[src/rtl/difftest_step_pkg.sv]
// Shared types and constants for the difftest step scheduler.
package difftest_step_pkg;

  typedef enum logic [1:0] {
    ACCUM     = 2'd0,
    ISSUE     = 2'd1,
    HALT_PEND = 2'd2,
    HALT      = 2'd3
  } step_state_e;

  // Largest accumulator value that can still absorb one full cycle of steps
  // from every core without wrapping.
  function automatic int unsigned stall_margin(input int unsigned acc_w,
                                               input int unsigned num_core,
                                               input int unsigned step_w);
    return ((32'd1 << acc_w) - 32'd1) - num_core * ((32'd1 << step_w) - 32'd1);
  endfunction

endpackage

[src/rtl/difftest_step_sum.sv]
// Combinational reduction of the packed per-core step counts into one total.
module difftest_step_sum
  import difftest_step_pkg::*;
#(
  parameter int NUM_CORE = 2,
  parameter int STEP_W   = 8,
  parameter int ACC_W    = 16
) (
  input  logic [NUM_CORE*STEP_W-1:0] i_core_step,
  output logic [ACC_W-1:0]           o_sum
);

  // NOTE: default the output before the loop so no latch is inferred.
  always_comb begin
    o_sum = '0;
    for (int i = 0; i < NUM_CORE; i++) begin
      o_sum = o_sum + ACC_W'(i_core_step[i*STEP_W +: STEP_W]);
    end
  end

endmodule

[src/rtl/difftest_step_scheduler.sv]
// Batches per-core commit steps into one host step request with overflow stall
// and result-driven halt. Optional idle flush: DIFFTEST_STEP_TIMEOUT_EN.
module difftest_step_scheduler
  import difftest_step_pkg::*;
#(
  parameter int NUM_CORE     = 2,
  parameter int STEP_W       = 8,
  parameter int ACC_W        = 16,
  parameter int BATCH_THRESH = 64,
  parameter int TIMEOUT      = 32
) (
  input  logic                       clock,
  input  logic                       reset,
  input  logic [NUM_CORE*STEP_W-1:0] core_step,
  input  logic [7:0]                 simv_result,
  output logic                       out_valid,
  input  logic                       out_ready,
  output logic [ACC_W-1:0]           out_step,
  output logic                       stall,
  output logic                       halted,
  output logic [7:0]                 result_code
);

  localparam logic [ACC_W-1:0] STALL_MARGIN =
    ACC_W'(stall_margin(ACC_W, NUM_CORE, STEP_W));

  step_state_e      r_state;
  logic [ACC_W-1:0] r_acc;
  logic [ACC_W-1:0] r_out_step;
  logic             r_out_valid;
  logic             r_stall;
  logic             r_halted;
  logic [7:0]       r_result_code;

  logic [ACC_W-1:0] w_sum;
  logic [ACC_W-1:0] w_acc_nxt;
  logic             w_over;
  logic             w_result_nz;
  logic             w_tmo_fire;
  logic             w_flush;

  difftest_step_sum #(
    .NUM_CORE (NUM_CORE),
    .STEP_W   (STEP_W),
    .ACC_W    (ACC_W)
  ) u_sum (
    .i_core_step (core_step),
    .o_sum       (w_sum)
  );

  assign w_acc_nxt   = r_acc + (r_stall ? '0 : w_sum);
  assign w_over      = w_acc_nxt > STALL_MARGIN;
  assign w_result_nz = simv_result != 8'd0;
  assign w_flush     = (r_state == ACCUM) && !w_result_nz &&
                       ((w_acc_nxt >= ACC_W'(BATCH_THRESH)) || w_tmo_fire);

`ifdef DIFFTEST_STEP_TIMEOUT_EN
  localparam int TMO_W = $clog2(TIMEOUT + 1);

  logic [TMO_W-1:0] r_tmo_cnt;

  assign w_tmo_fire = r_tmo_cnt == TMO_W'(TIMEOUT);

  // Counts idle ACCUM cycles holding a residual; any other situation restarts it.
  always_ff @(posedge clock) begin
    if (reset || w_flush || r_state != ACCUM) begin
      r_tmo_cnt <= '0;
    end else if (r_acc != '0) begin
      r_tmo_cnt <= r_tmo_cnt + TMO_W'(1);
    end
  end
`else
  // No idle flush in this build; residual steps wait for the threshold.
  assign w_tmo_fire = 1'b0 & (TIMEOUT != 0);
`endif

  // NOTE: sequential state uses non-blocking assignments only.
  always_ff @(posedge clock) begin
    if (reset) begin
      r_state       <= ACCUM;
      r_acc         <= '0;
      r_out_step    <= '0;
      r_out_valid   <= 1'b0;
      r_stall       <= 1'b0;
      r_halted      <= 1'b0;
      r_result_code <= 8'd0;
    end else begin
      if (!r_halted && w_result_nz) begin
        r_halted      <= 1'b1;
        r_result_code <= simv_result;
      end

      case (r_state)
        ACCUM: begin
          if (w_result_nz) begin
            r_state <= HALT;
            r_acc   <= '0;
            r_stall <= 1'b1;
          end else if (w_flush) begin
            r_out_step  <= w_acc_nxt;
            r_out_valid <= 1'b1;
            r_acc       <= '0;
            r_stall     <= 1'b0;
            r_state     <= ISSUE;
          end else begin
            r_acc   <= w_acc_nxt;
            r_stall <= w_over;
          end
        end

        ISSUE: begin
          r_acc <= w_acc_nxt;
          if (out_ready) begin
            r_out_valid <= 1'b0;
            if (w_result_nz) begin
              r_state <= HALT;
              r_acc   <= '0;
              r_stall <= 1'b1;
            end else begin
              r_state <= ACCUM;
              r_stall <= w_over;
            end
          end else if (w_result_nz) begin
            r_state <= HALT_PEND;
            r_stall <= 1'b1;
          end else begin
            r_stall <= w_over;
          end
        end

        HALT_PEND: begin
          r_stall <= 1'b1;
          if (out_ready) begin
            r_out_valid <= 1'b0;
            r_acc       <= '0;
            r_state     <= HALT;
          end
        end

        HALT: begin
          r_acc       <= '0;
          r_out_valid <= 1'b0;
          r_stall     <= 1'b1;
        end

        default: r_state <= ACCUM;
      endcase
    end
  end

  assign out_valid   = r_out_valid;
  assign out_step    = r_out_step;
  assign stall       = r_stall;
  assign halted      = r_halted;
  assign result_code = r_result_code;

endmodule

[config.mk]
export PLATFORM = asap7
export DESIGN_NAME = difftest_step_scheduler
export DESIGN_NICKNAME = d
export VERILOG_FILES = /design/src/rtl/difftest_step_pkg.sv /design/src/rtl/difftest_step_sum.sv /design/src/rtl/difftest_step_scheduler.sv
export SDC_FILE = /design/constraint.sdc
export NUM_CORES = 1
export LEC_CHECK = 0
export BUFFER_PORTS_ARGS = -buffer_cell BUFx2_ASAP7_75t_R
export CAP_MARGIN = 20
export CORE_MARGIN = 2
export CORE_UTILIZATION = 54
export CORNER = TC
export DETAILED_ROUTE_END_ITERATION = 10
export PLACE_DENSITY = 0.79
export SETUP_SLACK_MARGIN = 5.0
export SYNTH_ARGS = -nofsm -noshare
export SYNTH_HDL_FRONTEND = slang
export SYNTH_SLANG_ARGS = --single-unit
[constraint.sdc]
# times in ps, capacitances in fF
create_clock -name clock -period 620 [get_ports clock]
set_input_delay 62 -clock clock [delete_from_list [all_inputs] [get_ports clock]]
set_output_delay 62 -clock clock [all_outputs]
set_load 1 [all_outputs]
======== After elaboration in Yosys (flattened, before gate mapping) ========
Cells that the tools add are included.
cells by class
  reduce and logical (&&, ||, !) cells .... 13
  equal/unequal tests ..................... 9
  magnitude comparators ................... 2
  $add $sub $neg .......................... 2
  bitwise gates (word level) .............. 1
  muxes and demuxes ....................... 22
operators by type and width
  kind                  count
  $mux 16               6
  $pmux 16 s4           1
  $add 16x16->16        1
  $ge 16x7->1 const B   1
  $gt 16x16->1 const B  1
  $mux 2                6
  $add 8x8->9           1
  $reduce_bool 8->1     1
  $mux 1                6
  $ne 2x2->1 const B    3
  $ne 3x3->1 const B    2
  $pmux 1 s3            2
  $pmux 2 s3            1
  $reduce_and 3->1      2
  $eq 2x2->1 const B    2
  $reduce_and 4->1      1
  $reduce_or 2->1       2
  $logic_and 1x1->1     3
  $reduce_bool 3->1     1
  $eq 2x1->1 const B    1
  $logic_not 1->1       2
  $logic_not 2->1       1
  $ne 2x1->1 const B    1
  $not 1->1             1
storage, ports and cells
  output and inout port bits .............. 27
  bits of input ports ..................... 27
  logic and storage cells ................. 56
  flip-flop bits (word level) ............. 45

======== Depth between registers and ports, before layout ========
  depth in word-level cells ............... 8
  mapped depth ............................ 21
  depth with buffers taken out ............ 18

======== Modules after synthesis ========
From an unflattened synthesis, not the netlist that was laid out.
second synthesis, totals
  cells, all modules ...................... 491
  area total of the unflattened synthesis .. 59.516 um^2
modules (own cells, without submodules)
  module                   sequential area each (um^2)  cells an instance  area each (um^2)  instances
  difftest_step_scheduler  13.122                       441                53.756            1
  difftest_step_sum        0.000                        50                 5.759             1

======== Least setup slack after synthesis ========
OpenSTA, ideal clock, no wires.
  path type ............................... flip-flop to flip-flop
  start point ............................. register r_stall (netlist: stall)
  end point ............................... register r_acc[3]
  arrival ................................. 654.8 ps
  path slack .............................. -55.5 ps
  cell stages (with the launch flop) ...... 21
  required time ........................... 599.3 ps
  path buffers ............................ 3
  setup time .............................. 20.7 ps
  clock period less this slack ............ 675.5 ps
  cell sequence ........................... DFFHQNx1 > BUFx3 > INVx1 > BUFx4f > OR3x1 > FAx1 > INVx1 > FAx1 > FAx1 > INVx1 > AO222x2 > AO211x2 > AND4x2 > AOI21x1 > XOR2x2 > OR4x1 > OR5x2 > OA21x2 > BUFx6f > OA33x2 > NOR2x2
between the ends
  word-level cells in the longest chain between the ends .. 7
  elaborated cells between the ends (all ways) .. 9
  classes of those cells .................. 1 x add/sub; 1 x order compare; 6 x mux; 1 x reduce/logical
ends and longest elaborated chain
  item                      line                            text
  start: declaration        difftest_step_scheduler.sv:31   logic r_stall;
  start signal: assignment  difftest_step_scheduler.sv:107  r_stall <= w_over;
  start signal: assignment  difftest_step_scheduler.sv:121  r_stall <= w_over;
  start signal: assignment  difftest_step_scheduler.sv:127  r_stall <= w_over;
  $mux 16 *                 difftest_step_scheduler.sv:51   assign w_acc_nxt = r_acc + (r_stall ? '0 : w_sum);
  $add 16x16->16 *          difftest_step_scheduler.sv:51
  $ge 16x7->1               difftest_step_scheduler.sv:55   ((w_acc_nxt >= ACC_W'(BATCH_THRESH)) || w_tmo_fire);
  $logic_and 1x1->1         difftest_step_scheduler.sv:54   assign w_flush = (r_state == ACCUM) && !w_result_nz &&
  $mux 16                   difftest_step_scheduler.sv:99   end else if (w_flush) begin
  $mux 16                   difftest_step_scheduler.sv:95   if (w_result_nz) begin
  $pmux 16 s4 *             difftest_step_scheduler.sv:93   case (r_state)
  end signal: assignment    difftest_step_scheduler.sv:106  r_acc <= w_acc_nxt;
  end signal: assignment    difftest_step_scheduler.sv:112  r_acc <= w_acc_nxt;
  end: declaration          difftest_step_scheduler.sv:28   logic [ACC_W-1:0] r_acc;
Mark *: on every way between the ends. The rest lies on a longest branch, timed or not.
A chain may end at the register's enable or synchronous reset.

======== Worst setup path in the final report ========
  start point ............................. register r_stall (netlist: stall)
  end point ............................... register r_out_step[14] (netlist: out_step[14])
between the ends
  word-level cells in the longest chain between the ends .. 5
ends and longest elaborated chain
  item                        line                            text
  $mux 16 *                   difftest_step_scheduler.sv:51
  $add 16x16->16 *            difftest_step_scheduler.sv:51
  $ge 16x7->1                 difftest_step_scheduler.sv:55
  $logic_and 1x1->1           difftest_step_scheduler.sv:54
  $reduce_and 3->1 (no line)  -
  end signal: assignment      difftest_step_scheduler.sv:100  r_out_step <= w_acc_nxt;
  end: declaration            difftest_step_scheduler.sv:29   logic [ACC_W-1:0] r_out_step;
Marked as above.

==> summary.txt <==
Power and ir drop
  – PwrDens: 3200 nW/um^2
  – Peak VDD IR: 1.71 mV
  – Pleak: 0.0635 uW

Routing
  – Drt via density: approximately 7
  – Pre-Repair DR Iteration Count: 4
  – Via count: about 4,300
  – Number of DRC markers in iteration 0: 104
  – Final wirelength: 1110 um
  – Drt drc: 0
  – Per-cell routed wire length: 1.88 um
  – Antenna Nets Post-Route: 0

Timing
  – Final setup vio count: 16
  – Final Slew Violations: 0
  – Final worst-path cycle share: 1.01
  – Worst slew margin: 0.219
  – Final Skew: between 6 and 7 ps
  – Actual slew at the worst max-slew pin: 250 ps
  – F_max: 1600 MHz
  – Post-route worst setup slack: -6.10 ps
  – Final min period: roughly 630 ps
  – TNS Setup: -54.6 ps
  – Unrepaired setup endpoints after global routing: true
  – Final hold vios: 0

Global routing
  – First-pass GRT wire length: 1800 um
  – Number of global-route vias before repair: 3,893
  – GR Util All Layers: 0.0668
  – Final global-route overflow total: 0
  – Pin count of the biggest net entering global routing: 37

Run status
  – Status: complete, but fails checks
  – Failing checks: negative setup slack

Final layout
  – Antenna cell count: 0
  – Fin nets: 551
  – Post-route cell area: between 60 and 70 um^2
  – Share of cells above drive strength 1: 0.505
  – Layout area overhead: 18.6%
  – Non-filler instance count after layout: 593

CTS
  – Total clock buffers created by CTS: 5
  – H-tree Lvls: 2
  – # hold bufs at CTS: 0
  – Worst-Skew Late Latency: 56 ps
  – CTS clk-pin slew, worst paths: 42 ps
  – CTS tree: done
  – Root buffer cell: BUFx2
  – Sink Count: 45
  – CTS Buffer Depth: 2

Yosys
  – Post-Syn Instances: 434
  – Mapped Area: about 56 um^2
  – Mapped Nets: 465
  – Mean Syn Cell Area: 0.128 um^2
  – Sequential area share after synthesis: 0.236
  – Distinct cells, synth: 49
  – Synth Register Bits: 45
  – Yosys Warn Count: 1

Die
  – Die area: 200 um^2
  – Std cell rows: 36
  – # IOs: 54
  – DIE HEIGHT: 14.1 um
  – Starting density of the core: 0.570
  – Core Area: 97.6 um^2
  – Die X: 14.1 um

Place
  – Post-Place Cell Area: 64.1 um^2
  – GPL Wtd Cong: 0.600
  – Dpl hpwl: 911 um
  – I/O Buffers: 53
  – Placed cell count: a little under 600

Setup path
  – CP endpoint kind: flip-flop
  – CP Class: reg2reg
  – Startpoint Class: flip-flop
  – Crit path max fanout: 21
  – CP Data Required Time: 673 ps
  – Arr. time, crit path: 680 ps

Flow run
  – Max-cap violations: 0

Worst hold path
  – HP Class: in2reg
[report_power, final]
part / switching [uW] / internal [uW] / total [uW]
combinational: 34.0 / 33.3 / 67.3
clock: 27.7 / 27.3 / 55.0
sequential: 2.02 / 86.7 / 88.8
total: 63.7 / 147 / 211
[worst paths after layout]
| check | start | end | slack (ps) | cells past startpoint |
|---|---|---|---|---|
| worst max register to register | stall$_SDFF_PP0_ | out_step[14]$_SDFFE_PP0P_ | -6 | 18 |
| worst min-delay path | simv_result[0] | result_code[0]$_SDFFE_PP0P_ | 31 | 2 |
| worst max-delay path | stall$_SDFF_PP0_ | out_step[14]$_SDFFE_PP0P_ | -6 | 18 |
| worst min register to register | out_step[0]$_SDFFE_PP0P_ | out_step[0]$_SDFFE_PP0P_ | 57 | 1 |
[critical path, stage by stage, from the launching register on]
cell	delay [ps]
DFFHQNx1	65
INVx2	11
OR3x1	35
FAx1	24
INVx1	18
FAx1	37
FAx1	42
INVx1	17
AO222x2	31
AO211x2	29
AND4x2	41
AOI21x1	22
XOR2x2	34
OR4x1	36
OR5x2	61
NAND3x2	32
BUFx24	36
NAND2x1	11
OA211x2	35
[area by class of cell]
class / instances / area [um^2]
Multi-Input combinational cell: 317 / 38.5
Fill cell: 492 / 31.7
Tap cell: 72 / 2.10
Inverter: 48 / 2.14
Sequential cell: 45 / 13.1
Clock buffer: 8 / 0.948
Timing Repair Buffer: 103 / 9.17
[metal layers]
metal,part of all wire,wire [um],global-route usage,vias to the layer above
M4,0.066,74,0.0140,42
M7,0,0,0,-
M6,0,0,0,0
M1,-,-,-,1711
M2,0.37,415,0.144,2307
M3,0.53,588,0.146,210
M5,0.032,36,0.0163,0
[flip-flops by register name (all words and copies together), names as in the netlist]
| register | count |
|---|---|
| r_state | 2 |
| out_valid | 1 |
| r_acc | 16 |
| result_code | 8 |
| stall | 1 |
| out_step | 16 |
| halted | 1 |
[placed cells by master (no fill, tap or decap), drive strengths merged, types with 13 or more instances in the layout]
cell,n
AND2,31
BUF,111
NAND2,49
OR2,13
OA211,26
OR3,16
AO21,20
XNOR2,14
INV,48
DFFHQN,45
NOR2,15
[cell families after synthesis]
family | count (synthesis) | synth area share
DFF | 45 | 0.236
xor gates and xnor gates | 24 | 0.0692
and+or+nand+nor | 162 | 0.292
AOI/OAI and AO/OA | 123 | 0.297
adders and majority gates | 7 | 0.0218
buffers and inverters | 73 | 0.0844
[per-stage QoR]
step / hold slack (ps) / setup WS [ps] / power [uW] / util
finish: 31.5 / -6.10 / 211 / 0.676
CTS: 30.6 / -1.50 / 210 / 0.672
floorplan: 56.3 / -49.0 / 142 / -
detailed placement: 59.1 / -76.9 / 157 / 0.656
global route: 28.4 / -22.8 / 217 / 0.676
global placement: 58.3 / -63.3 / 156 / 0.656
[synth_stat cells (all sizes together)]
cell type / count / area [um^2]
AOI221: 2 / 0.408
FA: 4 / 0.816
AOI211: 7 / 1.22
BUF: 25 / 2.60
NOR2: 15 / 1.66
AO211: 5 / 1.17
AO31: 4 / 0.933
OA21: 10 / 1.02
AO221: 4 / 0.583
OA211: 26 / 3.03
XOR2: 10 / 1.60
AO22: 5 / 0.656
AOI21: 5 / 0.583
AND4: 9 / 0.933
INV: 48 / 2.10
AND2: 31 / 3.24
OA31: 3 / 0.656
DFFHQN: 45 / 13.1
OR3: 16 / 1.41
AO32: 4 / 0.467
OAI22: 10 / 1.46
AND3: 7 / 0.612
NAND3: 5 / 0.933
OAI21: 4 / 0.467
AO21: 20 / 1.76
MAJ: 3 / 0.394
OA22: 1 / 0.146
OA33: 6 / 0.875
AND5: 3 / 0.350
AO222: 1 / 0.175
OR5: 4 / 0.481
XNOR2: 14 / 2.25
AOI22: 6 / 0.875
OR2: 13 / 1.14
OR4: 7 / 0.714
NOR3: 3 / 0.481
NAND2: 49 / 4.29
[repair_timing]
| action | CTS | global route |
|---|---|---|
| cloned | 2 | 0 |
| gates resized for setup | 7 | 7 |
| setup buffers | 3 | 1 |
| setup endpoints to repair | 31 | 31 |
| pin swaps | 3 | 6 |
Power figures use the tool's default switching activity.
